===== src/rtl/vc_tie_fifo.sv =====
// vc_tie_fifo: multi-virtual-channel input buffer for a NoC router port.
// NUM_VC independent circular FIFOs share one write port and one read port.
// The block reports per-VC full, almost-full and empty flags, returns one credit
// per dequeue, and raises one-cycle overflow and underflow error pulses.
// Optional feature macro: VC_TIE_FIFO_BYPASS_EN. When it is defined, a flit written
// to an empty VC can be read or peeked in the same cycle it is written.
module vc_tie_fifo #(
  parameter int DATA_WIDTH   = 32,
  parameter int Q_DEPTH_BITS = 3,
  parameter int NUM_VC       = 4,
  parameter int AF_MARGIN    = 2,
  localparam int VC_BITS     = $clog2(NUM_VC)
) (
  input  logic                  clk,
  input  logic                  reset,
  input  logic                  ON,
  input  logic                  wr_en,
  input  logic [VC_BITS-1:0]    wr_vc,
  input  logic [DATA_WIDTH-1:0] write_data,
  input  logic                  rd_en,
  input  logic [VC_BITS-1:0]    rd_vc,
  input  logic                  peek,
  output logic [DATA_WIDTH-1:0] read_data,
  output logic [NUM_VC-1:0]     full,
  output logic [NUM_VC-1:0]     almost_full,
  output logic [NUM_VC-1:0]     empty,
  output logic                  credit_valid,
  output logic [VC_BITS-1:0]    credit_vc,
  output logic                  overflow_err,
  output logic                  underflow_err
);

  localparam int DEPTH = 1 << Q_DEPTH_BITS;
  localparam int CNT_W = Q_DEPTH_BITS + 1;
  localparam logic [CNT_W-1:0] CNT_FULL = CNT_W'(DEPTH);
  localparam logic [CNT_W-1:0] CNT_AF   = CNT_W'(DEPTH - AF_MARGIN);

  logic [DATA_WIDTH-1:0]   mem     [NUM_VC][DEPTH];
  logic [Q_DEPTH_BITS-1:0] front_q [NUM_VC];
  logic [Q_DEPTH_BITS-1:0] rear_q  [NUM_VC];
  logic [CNT_W-1:0]        count_q [NUM_VC];

  logic              rd_cnt_zero;
  logic              wr_vc_full;
  logic              bypass_hit;
  logic              bypass_consume;
  logic              wr_acc;
  logic              wr_store;
  logic              rd_acc;
  logic              credit_next;
  logic              overflow_next;
  logic              underflow_next;
  logic [NUM_VC-1:0] wr_sel;
  logic [NUM_VC-1:0] rd_sel;

  // Decode this cycle's write/read acceptance using the counts before the clock edge.
  always_comb begin
    rd_cnt_zero = (count_q[rd_vc] == '0);
    wr_vc_full  = (count_q[wr_vc] == CNT_FULL);
`ifdef VC_TIE_FIFO_BYPASS_EN
    bypass_hit  = ON & wr_en & (rd_en | peek) & (wr_vc == rd_vc) & rd_cnt_zero;
`else
    // Without bypass, a peek only looks at stored data and never changes state.
    bypass_hit  = ON & wr_en & peek & 1'b0;
`endif
    bypass_consume = bypass_hit & rd_en;
    wr_acc         = ON & wr_en & ~wr_vc_full;
    wr_store       = wr_acc & ~bypass_consume;
    rd_acc         = ON & rd_en & ~rd_cnt_zero;
    credit_next    = rd_acc | bypass_consume;
    overflow_next  = ON & wr_en & wr_vc_full;
    underflow_next = ON & rd_en & rd_cnt_zero & ~bypass_consume;
    for (int v = 0; v < NUM_VC; v++) begin
      wr_sel[v] = wr_store & (wr_vc == VC_BITS'(v));
      rd_sel[v] = rd_acc & (rd_vc == VC_BITS'(v));
    end
  end

  // Drive the per-VC status flags and the head flit, with the reset-time values forced.
  always_comb begin
    full        = '0;
    almost_full = '0;
    empty       = '1;
    read_data   = '0;
    if (!reset) begin
      for (int v = 0; v < NUM_VC; v++) begin
        full[v]        = (count_q[v] == CNT_FULL);
        almost_full[v] = (count_q[v] >= CNT_AF);
`ifdef VC_TIE_FIFO_BYPASS_EN
        empty[v]       = (count_q[v] == '0) & ~(wr_en & (wr_vc == VC_BITS'(v)));
`else
        empty[v]       = (count_q[v] == '0);
`endif
      end
      if (bypass_hit) begin
        read_data = write_data;
      end else begin
        read_data = mem[rd_vc][front_q[rd_vc]];
      end
    end
  end

  // Advance the pointers and counts, and register the credit and error pulses.
  always_ff @(posedge clk) begin
    if (reset) begin
      for (int v = 0; v < NUM_VC; v++) begin
        front_q[v] <= '0;
        rear_q[v]  <= '0;
        count_q[v] <= '0;
      end
      credit_valid  <= 1'b0;
      credit_vc     <= '0;
      overflow_err  <= 1'b0;
      underflow_err <= 1'b0;
    end else begin
      for (int v = 0; v < NUM_VC; v++) begin
        if (wr_sel[v]) begin
          rear_q[v] <= rear_q[v] + 1'b1;
        end
        if (rd_sel[v]) begin
          front_q[v] <= front_q[v] + 1'b1;
        end
        if (wr_sel[v] && !rd_sel[v]) begin
          count_q[v] <= count_q[v] + 1'b1;
        end else if (!wr_sel[v] && rd_sel[v]) begin
          count_q[v] <= count_q[v] - 1'b1;
        end
      end
      credit_valid  <= credit_next;
      if (credit_next) begin
        credit_vc <= rd_vc;
      end
      overflow_err  <= overflow_next;
      underflow_err <= underflow_next;
    end
  end

  // Store accepted flits at the tail of their VC; storage itself is never cleared.
  always_ff @(posedge clk) begin
    if (!reset && wr_store) begin
      mem[wr_vc][rear_q[wr_vc]] <= write_data;
    end
  end

endmodule

===== config.mk =====
export PLATFORM = ihp-sg13g2
export DESIGN_NAME = vc_tie_fifo
export DESIGN_NICKNAME = d
export VERILOG_FILES = /design/src/rtl/vc_tie_fifo.sv
export SDC_FILE = /design/constraint.sdc
export NUM_CORES = 1
export LEC_CHECK = 0
export ABC_AREA = 0
export BUFFER_PORTS_ARGS = -buffer_cell sg13g2_buf_4
export CELL_PAD_IN_SITES_DETAIL_PLACEMENT = 1
export CELL_PAD_IN_SITES_GLOBAL_PLACEMENT = 2
export CORE_MARGIN = 25
export CORE_UTILIZATION = 40
export DETAILED_ROUTE_END_ITERATION = 12
export PLACE_DENSITY_LB_ADDON = 0.1
export RECOVER_POWER = 50
export SLEW_MARGIN = 20
export SYNTH_ARGS = -nofsm -noshare
export SYNTH_HDL_FRONTEND = slang
export SYNTH_SLANG_ARGS = --single-unit

===== constraint.sdc =====
create_clock -name clk -period 1.3 [get_ports clk]
set_input_delay 0.13 -clock clk [delete_from_list [all_inputs] [get_ports clk]]
set_output_delay 0.13 -clock clk [all_outputs]
set_load 0.05 [all_outputs]

Word level (Yosys, flattened, before mapping)
Memories as Yosys holds them, arrays and structs flattened.
Index checks and enable logic that the tools add are counted.
{"block": "word_totals", "ff_bits": 5, "ramBits": 1064, "in_bits": 42, "out_inout_bits": 49, "elab_cells": 183, "n_memories": 4}
{"name": "mem", "depth": 4, "word_bits": 256, "rd": 1, "rd_ports_with_merged_regs": 0, "write_ports": 1, "line_no": "38", "rtl": "logic [DATA_WIDTH-1:0] mem [NUM_VC][DEPTH];"}
{"name": "count_q", "depth": 4, "word_bits": 4, "rd": 6, "rd_ports_with_merged_regs": 0, "write_ports": 4, "line_no": "41", "rtl": "logic [CNT_W-1:0] count_q [NUM_VC];"}
{"name": "front_q", "depth": 4, "word_bits": 3, "rd": 5, "rd_ports_with_merged_regs": 0, "write_ports": 4, "line_no": "39", "rtl": "logic [Q_DEPTH_BITS-1:0] front_q [NUM_VC];"}
{"name": "rear_q", "depth": 4, "word_bits": 3, "rd": 5, "rd_ports_with_merged_regs": 0, "write_ports": 4, "line_no": "40", "rtl": "logic [Q_DEPTH_BITS-1:0] rear_q [NUM_VC];"}
{"block": "classes", "addsub": 16, "n_lt_le_gt_ge": 7, "n_eq_ne": 11, "mux": 81, "bitwise": 34, "n_reduce_logical": 26}
{"operator": "256-bit 2-to-1 mux", "n": 1}
{"operator": "32-bit 2-to-1 mux", "n": 4}
{"operator": "32-bit binary-select mux with 3-bit select", "n": 1}
{"operator": "32-bit demux with 3-bit select", "n": 1}
{"operator": "1-bit 2-to-1 mux", "n": 55}
{"operator": "4-bit 2-to-1 mux", "n": 11}
{"operator": "3-bit by 1-bit adder with 3-bit output, second input constant", "n": 8}
{"operator": "3-bit 2-to-1 mux", "n": 8}
{"operator": "4-bit == test, second input constant", "n": 5}
{"operator": "4-bit zero test", "n": 5}
{"operator": "4-bit by 1-bit adder with 4-bit output, second input constant", "n": 4}
{"operator": "4-bit by 3-bit >= comparator with 1-bit output, second input constant", "n": 4}
{"operator": "1-bit bitwise OR", "n": 16}
{"operator": "4-bit by 1-bit subtractor with 4-bit output, second input constant", "n": 4}
{"operator": "1-bit AND", "n": 14}
{"operator": "1-bit logical AND", "n": 10}
{"operator": "1-bit zero test", "n": 9}
{"operator": "2-bit == test, second input constant", "n": 4}
{"operator": "4-bit >= comparator, second input constant", "n": 2}
{"operator": "3-bit NOT with 4-bit output", "n": 2}
{"operator": "2-bit by 1-bit == test with 1-bit output, second input constant", "n": 2}
{"operator": "2-bit zero test", "n": 2}
{"operator": "4-bit by 1-bit less-than comparator with 1-bit output, second input constant", "n": 1}
{"operator": "1-bit NOT", "n": 2}

Logic depth before layout (Yosys ltp)
Gate-level depths: netlist (run 1).
An unclocked memory read counts as a cell.
{"block": "logic_depth", "ltp_word": 12, "depth_mapped": 11, "ltp_nobuf": 5}

Least setup slack after synthesis (run 1)
No wires, ideal clock.
{"block": "synth_timing", "kind": "register to register", "start": "mem count_q[1][0] (netlist bit)", "end": "mem mem[0][228] (netlist bit)", "setup_time_ps": 123, "t_arrival_ps": 1297, "t_required_ps": 1177, "setup_slack_ps": -121, "stages_incl_launch_ff": 12, "path_buffers": 6, "period_less_slack_ps": 1421, "path_cell_list": "dfrbpq_1 -> buf_8 -> nor3_2 -> nand2_2 -> buf_8 -> mux4_1 -> buf_8 -> buf_16 -> nand3_1 -> buf_8 -> buf_16 -> mux2_2"}
{"element": "from (decl)", "line_no": "41"}
{"element": "to (decl)", "line_no": "38"}

==> impl_metrics.toml, run 1 <==
[detailed_routing]
firstDrtPassIters = 4
drt_iter0_markers = 1007
num_vias = 29340
final_antenna_net_count = 0
routed_via_density = 5.853
drt-total-wl_mm = 202.9
drcViolationCount = 0
post_drt_wl_per_cell_um = 40.48

[clock_tree]
cts_buffers = 183
clkSinkCount = 1069
clkTransAtPathRegs_ns = 0.03
clockBufferDepth = 4
cts_tree = "done"
ctsHtreeMaxLevel = 5
clock_latency_ns = 0.43
clockRootBuffer = "buf_16"

[finish]
drive_above_1_share_pct = 18.22
fill_cells = 13450
post_layout_nonfiller_instances = 5013
design_area_um2 = 122800
area_growth_pct = 27.60
nNetsFinal = 5049
utilization_pct = 51.40

[power]
p_leak_nw = 8005
p_per_area_nw_per_um2 = 679.6
ir_worst_vdd_mv = 34.84
switchingPower_mw = 13.24
swShare_pct = 15.86
p_seq_share_pct = 55.8
power.share.clock_pct = 38.1
combPwrFrac_pct = 6.1
intPower_mw = 70.23

[global_routing]
gr-total-overflow = 0
track_usage_pct = 8.780
antenna_found_initial = 1
grt_pass1_wl_mm = 289.0
grt_max_degree = 17
grt_pass1_vias = 33409

[timing]
fin_worst_skew_ns = 0.01829
setup_viol = 1093
slew_violations = 0
worst_slew_pin_slew_ns = 0.3285
hold-worst-slack_ns = 0.1147
finalHoldViolCount = 0
drv_fanout = 2
finalCritPeriodShare_pct = 147.6
rsz0062_at_grt = "yes"
max_freq_ghz = 0.5211
slew_headroom_pct = 86.90
setup_slack_ns = -0.6189
period_needed_ns = 1.919

[floorplan]
die_w_um = 540.6
rows = 129
taps = 0
ios = 91
design.core.area_um2 = 239000
start_util_pct = 40.28
dieArea_um2 = 292200
fp.dieH_um = 540.6

[setup_path]
worst_setup_path_start_kind = "flop"
worstSetupPathType = "reg -> out"
required_ns = 1.17
cp.arrival_ns = 1.79
cp_max_fo = 7
end_kind = "primary output"

[yosys]
synth.area.top_cells = "dfrbpq_1 54%, mux2_1 18%, mux4_1 13%, buf_16 5.4%, buf_8 2.2%"
synth.most_common_cell = "dfrbpq_1"
ys_seq_area_share_pct = 54.41
ys_warn_count = 1
avgSynthCellArea_um2 = 30.34
synth_ff_type = "dfrbpq_1"
synth_top_area_share_pct = 54.41
synth_largest_area_cell = "dfrbpq_1"
ys_types = 41
yosys-top-cells-count = "1069 x dfrbpq_1, 963 x mux2_1, 328 x mux4_1, 114 x buf_16, 106 x buf_1"
syn_inst = 3173
synth_area_um2 = 96260
synth-seq-cells = 1069

[placement]
placed_cells = 4667
hpwlAfterDp_mm = 149.3
gp_congestion = 0.4639
portBuffers = 89
place_ws_ns = -0.7287
dpl_cell_area_um2 = 107600

[status]
violations = "fanout limit, setup timing"
status = "complete, but fails checks"

[min_path]
min_path_type = "in -> reg"

[run]
maxCapViolations = 0
==> sequential cells by signal, indices dropped and copies added (netlist names) <==
signal         cells
count_q           16
credit_valid       1
credit_vc          2
front_q           12
mem             1024
overflow_err       1
rear_q            12
underflow_err      1
==> cell type report <==
class	count	area, um^2	area share [%]
sequential	1069	52390	42.65
antenna	1	5.443	0.004432
timing repair buffer	986	19300	15.71
clock buffer	190	8597	6.999
tie	1069	7758	6.316
multi-input combinational	1658	34520	28.10
inverter	40	257.6	0.2098
==> worst paths after layout <==
path,from,endpoint,slack (ns),depth (start not counted)
worst min register to register,mem[3][38]$_DFFE_PP_,mem[3][38]$_DFFE_PP_,0.31,1
worst min-delay path,wr_en,rear_q[3][0]$_SDFFCE_PN0P_,0.11,6
worst max-delay path,front_q[1][0]$_SDFFCE_PN0P_,read_data[1],-0.62,10
worst max register to register,count_q[0][2]$_SDFFCE_PN0P_,mem[2][120]$_DFFE_PP_,-0.37,10
==> cell usage in the layout, fill, tap and decap left out, types with 11 or more instances in the layout <==
cell and count:
tiehi 1069, dfrbpq_1 1057, mux2_1 963, buf_16 388, buf_1 371, mux4_1 328, buf_8 210, buf_4 95
buf_2 77, mux2_2 75, nor2_1 47, nand3_1 42, a22oi_1 38, dlygate4sd3_1 35, inv_1 20, xor2_1 20
inv_2 19, nand2_1 18, a21oi_1 15, dfrbpq_2 12, nand4_1 11
==> critical path, stage by stage (launching register included) <==
cell      delay, ns
dfrbpq_2       0.19
mux4_1         0.20
buf_8          0.10
buf_8          0.09
buf_2          0.08
buf_8          0.07
buf_16         0.08
mux4_1         0.25
a22oi_1        0.13
inv_1          0.06
buf_4          0.11
==> routing by layer <==
metal   wire length, um  part of all wire [%]  GRT usage, %  vias up
Metal2           107400                    53         20.36    13651
Metal3            94550                    47         15.18      111
Metal1                -                     -             -    15578
Metal5                0                     0             0        -
Metal4              933                  0.46             0        0
==> what timing repair did <==
action | 4_1_cts | 5_1_grt
setup buffers | 86 | 67
endpoints found under the hold margin | 466 | 0
endpoints found under the setup margin | 1096 | 1099
pin swaps | 41 | 39
resized for setup | 295 | 175
hold buffers | 35 | 0
==> power by group through the flow <==
stage / Clock [mW] / Sequential [mW] / Combinational (mW)
floorplan: 0 / 46.8 / 3.63
global placement: 0 / 46.9 / 4.70
detailed placement: 0 / 46.9 / 4.72
CTS: 32.2 / 46.6 / 4.97
global route: 33.4 / 46.7 / 5.45
finish: 31.8 / 46.6 / 5.06
==> stage by stage <==
step,setup TNS (ns),power [mW]
2_1_floorplan,-85.45,50.39
5_1_grt,-398.54,85.55
6_report,-296.22,83.47
3_5_place_dp,-244.54,51.67
4_1_cts,-227.25,83.73
3_3_place_gp,-239.61,51.63
==> cell families after synthesis <==
family	after synthesis	synth area share [%]
xor+xnor	26	0.3921
buf+inv	445	9.800
compound gates	63	0.6790
simple gates	203	2.024
other cells	1	0.007540
mux	1366	32.69
flops	1069	54.41
No activity file was read; power rests on OpenSTA's default activity.
==> run 2, diff against run 1 <==
--- a/config.mk
+++ b/config.mk
@@ -9,6 +9,7 @@
 export BUFFER_PORTS_ARGS = -buffer_cell sg13g2_buf_4
 export CELL_PAD_IN_SITES_DETAIL_PLACEMENT = 1
 export CELL_PAD_IN_SITES_GLOBAL_PLACEMENT = 2
+export CORE_ASPECT_RATIO = 0.8
 export CORE_MARGIN = 25
 export CORE_UTILIZATION = 40
 export DETAILED_ROUTE_END_ITERATION = 12
==> impl_metrics.toml, run 2 (synthesized netlist as in run 1, its figures left out) <==
[status]
status = "complete, but fails checks"
violations = "fanout limit, setup timing"

[timing]
max_freq_ghz = 0.5258
slew_headroom_pct = 84.15
rsz0062_at_grt = "yes"
drv_fanout = 1
finalCritPeriodShare_pct = 146.3
fin_worst_skew_ns = 0.02417
worst_slew_pin_slew_ns = 0.3974
finalHoldViolCount = 0
setup_viol = 1089
setup_slack_ns = -0.6018
slew_violations = 0
period_needed_ns = 1.902

[placement]
dpl_cell_area_um2 = 108200
portBuffers = 89
hpwlAfterDp_mm = 149.1
gp_congestion = 0.4570

[finish]
area_growth_pct = 30.61
drive_above_1_share_pct = 19.54
antennaDiodeCount = 0
final_common_cell = "tiehi"
nNetsFinal = 5118
layout_common_cells = "1069 x tiehi, 1050 x dfrbpq_1, 963 x mux2_1"
largest_register_ffs = 1024
design_area_um2 = 125700

[floorplan]
taps = 0
design.core.area_um2 = 238100
start_util_pct = 40.43
ios = 91
die_w_um = 598.5
dieArea_um2 = 292500
fp.dieH_um = 488.8
rows = 115

[detailed_routing]
final_antenna_net_count = 0
drt-total-wl_mm = 206.1
wl_metal3_mm = 101.3
post_drt_wl_per_cell_um = 40.57
dr_wl_metal4_um = 974
firstDrtPassIters = 4
routed_via_density = 5.778
num_vias = 29358
wl_metal2_mm = 103.9
drcViolationCount = 0
drt_iter0_markers = 940

[min_path]
min_path_type = "in -> reg"
hold_start = "wr_en"

[setup_path]
timing.rr.start = "count_q[2][1]$_SDFFCE_PN0P_"
end_kind = "primary output"
cp.arrival_ns = 1.77
r2r_end = "mem[3][32]$_DFFE_PP_"
r2r_cells = 11
r2r_slack_ns = -0.44
cp_max_fo = 6
worstSetupStartpoint = "front_q[0][0]$_SDFFCE_PN0P_"
worstSetupPathType = "reg -> out"
required_ns = 1.17
crit_path_end = "read_data[9]"
worst_setup_path_start_kind = "flop"

[power]
intPower_mw = 70.24
ir_worst_vdd_mv = 23.67
switchingPower_mw = 13.33
power_mw = 83.58
p_per_area_nw_per_um2 = 664.8
p_seq_share_pct = 55.7
p_leak_nw = 7836
power.share.clock_pct = 38.2
swShare_pct = 15.95
combPwrFrac_pct = 6.1

[global_routing]
grt_pass1_wl_mm = 292.6
antenna_found_initial = 0
gr-total-overflow = 0
track_usage_pct = 8.924
grt_max_degree = 17
grt_pass1_vias = 33641

[clock_tree]
clkSinkCount = 1069
ctsHtreeMaxLevel = 5
clockBufferDepth = 4
clockRootBuffer = "buf_16"
clock_latency_ns = 0.44
cts_buffers = 183
cts_tree = "done"
clkTransAtPathRegs_ns = 0.03

[run]
maxCapViolations = 0
==> run 2: repair_timing <==
item / in CTS / in global routing
setup buffers: 92 / 103
pin swaps: 44 / 32
endpoints found under the hold margin: 529 / 5
setup endpoints to repair: 1096 / 1099
gates resized for setup: 276 / 306
hold buffers: 38 / 3
==> run 2: worst max-delay path, stage by stage, from the launching register on <==
cell	delay (ns)
dfrbpq_2	0.19
mux4_1	0.19
buf_8	0.11
buf_16	0.09
mux4_1	0.25
a22oi_1	0.26
inv_1	0.11
buf_8	0.11
==> run 2: layout make-up <==
| type | instances | area [um^2] |
|---|---|---|
| flip-flops and latches | 1069 | 52400 |
| inverters | 40 | 243.1 |
| multi-input cells | 1658 | 34520 |
| repair buffers | 1055 | 22200 |
| tie cells | 1069 | 7758 |
| fillers | 13194 | 112400 |
| clock buffers | 190 | 8597 |
==> run 2: metal layers <==
| metal | vias up | share of wire [%] | track usage (%) |
|---|---|---|---|
| Metal1 | 15692 | - | - |
| Metal2 | 13598 | 50 | 19.79 |
| Metal3 | 68 | 49 | 16.15 |
| Metal4 | 0 | 0.47 | 0.05514 |
| Metal5 | - | 0 | 0 |
==> run 2: metrics by stage <==
| stage | hold WS [ns] | worst slack (ns) | TNS, ns | instances | utilization (%) |
|---|---|---|---|---|---|
| after detailed placement | 0.3093 | -0.5891 | -301.13 | 4691 | 45.45 |
| after floorplan | 0.2987 | -0.1131 | -85.45 | 4241 | - |
| final | 0.1635 | -0.6018 | -353.87 | 5081 | 52.81 |
| after global placement | 0.3080 | -0.5161 | -301.11 | 4690 | 45.44 |
| after global routing | 0.03298 | -0.8754 | -539.26 | 5081 | 52.81 |
| after CTS | 0.009436 | -0.8241 | -321.50 | 5005 | 51.34 |
==> run 2: worst min path at each step <==
stage	end	slack [ns]	cells after the start
2_1_floorplan	mem[1][100]$_DFFE_PP_	0.30	1
3_3_place_gp	mem[0][56]$_DFFE_PP_	0.31	1
3_5_place_dp	mem[0][19]$_DFFE_PP_	0.31	1
4_1_cts	count_q[3][3]$_DFFE_PP_	0.009	7
5_1_grt	count_q[3][3]$_DFFE_PP_	0.03	7
6_report	count_q[3][3]$_DFFE_PP_	0.16	7
==> run 2: power groups by stage <==
stage	registers (mW)	clock network (mW)	logic, mW
final	46.6	31.9	5.09
after global routing	46.7	33.5	5.49
after CTS	46.6	32.2	5.02
after detailed placement	46.9	0	4.78
after global placement	46.9	0	4.77
after floorplan	46.8	0	3.63
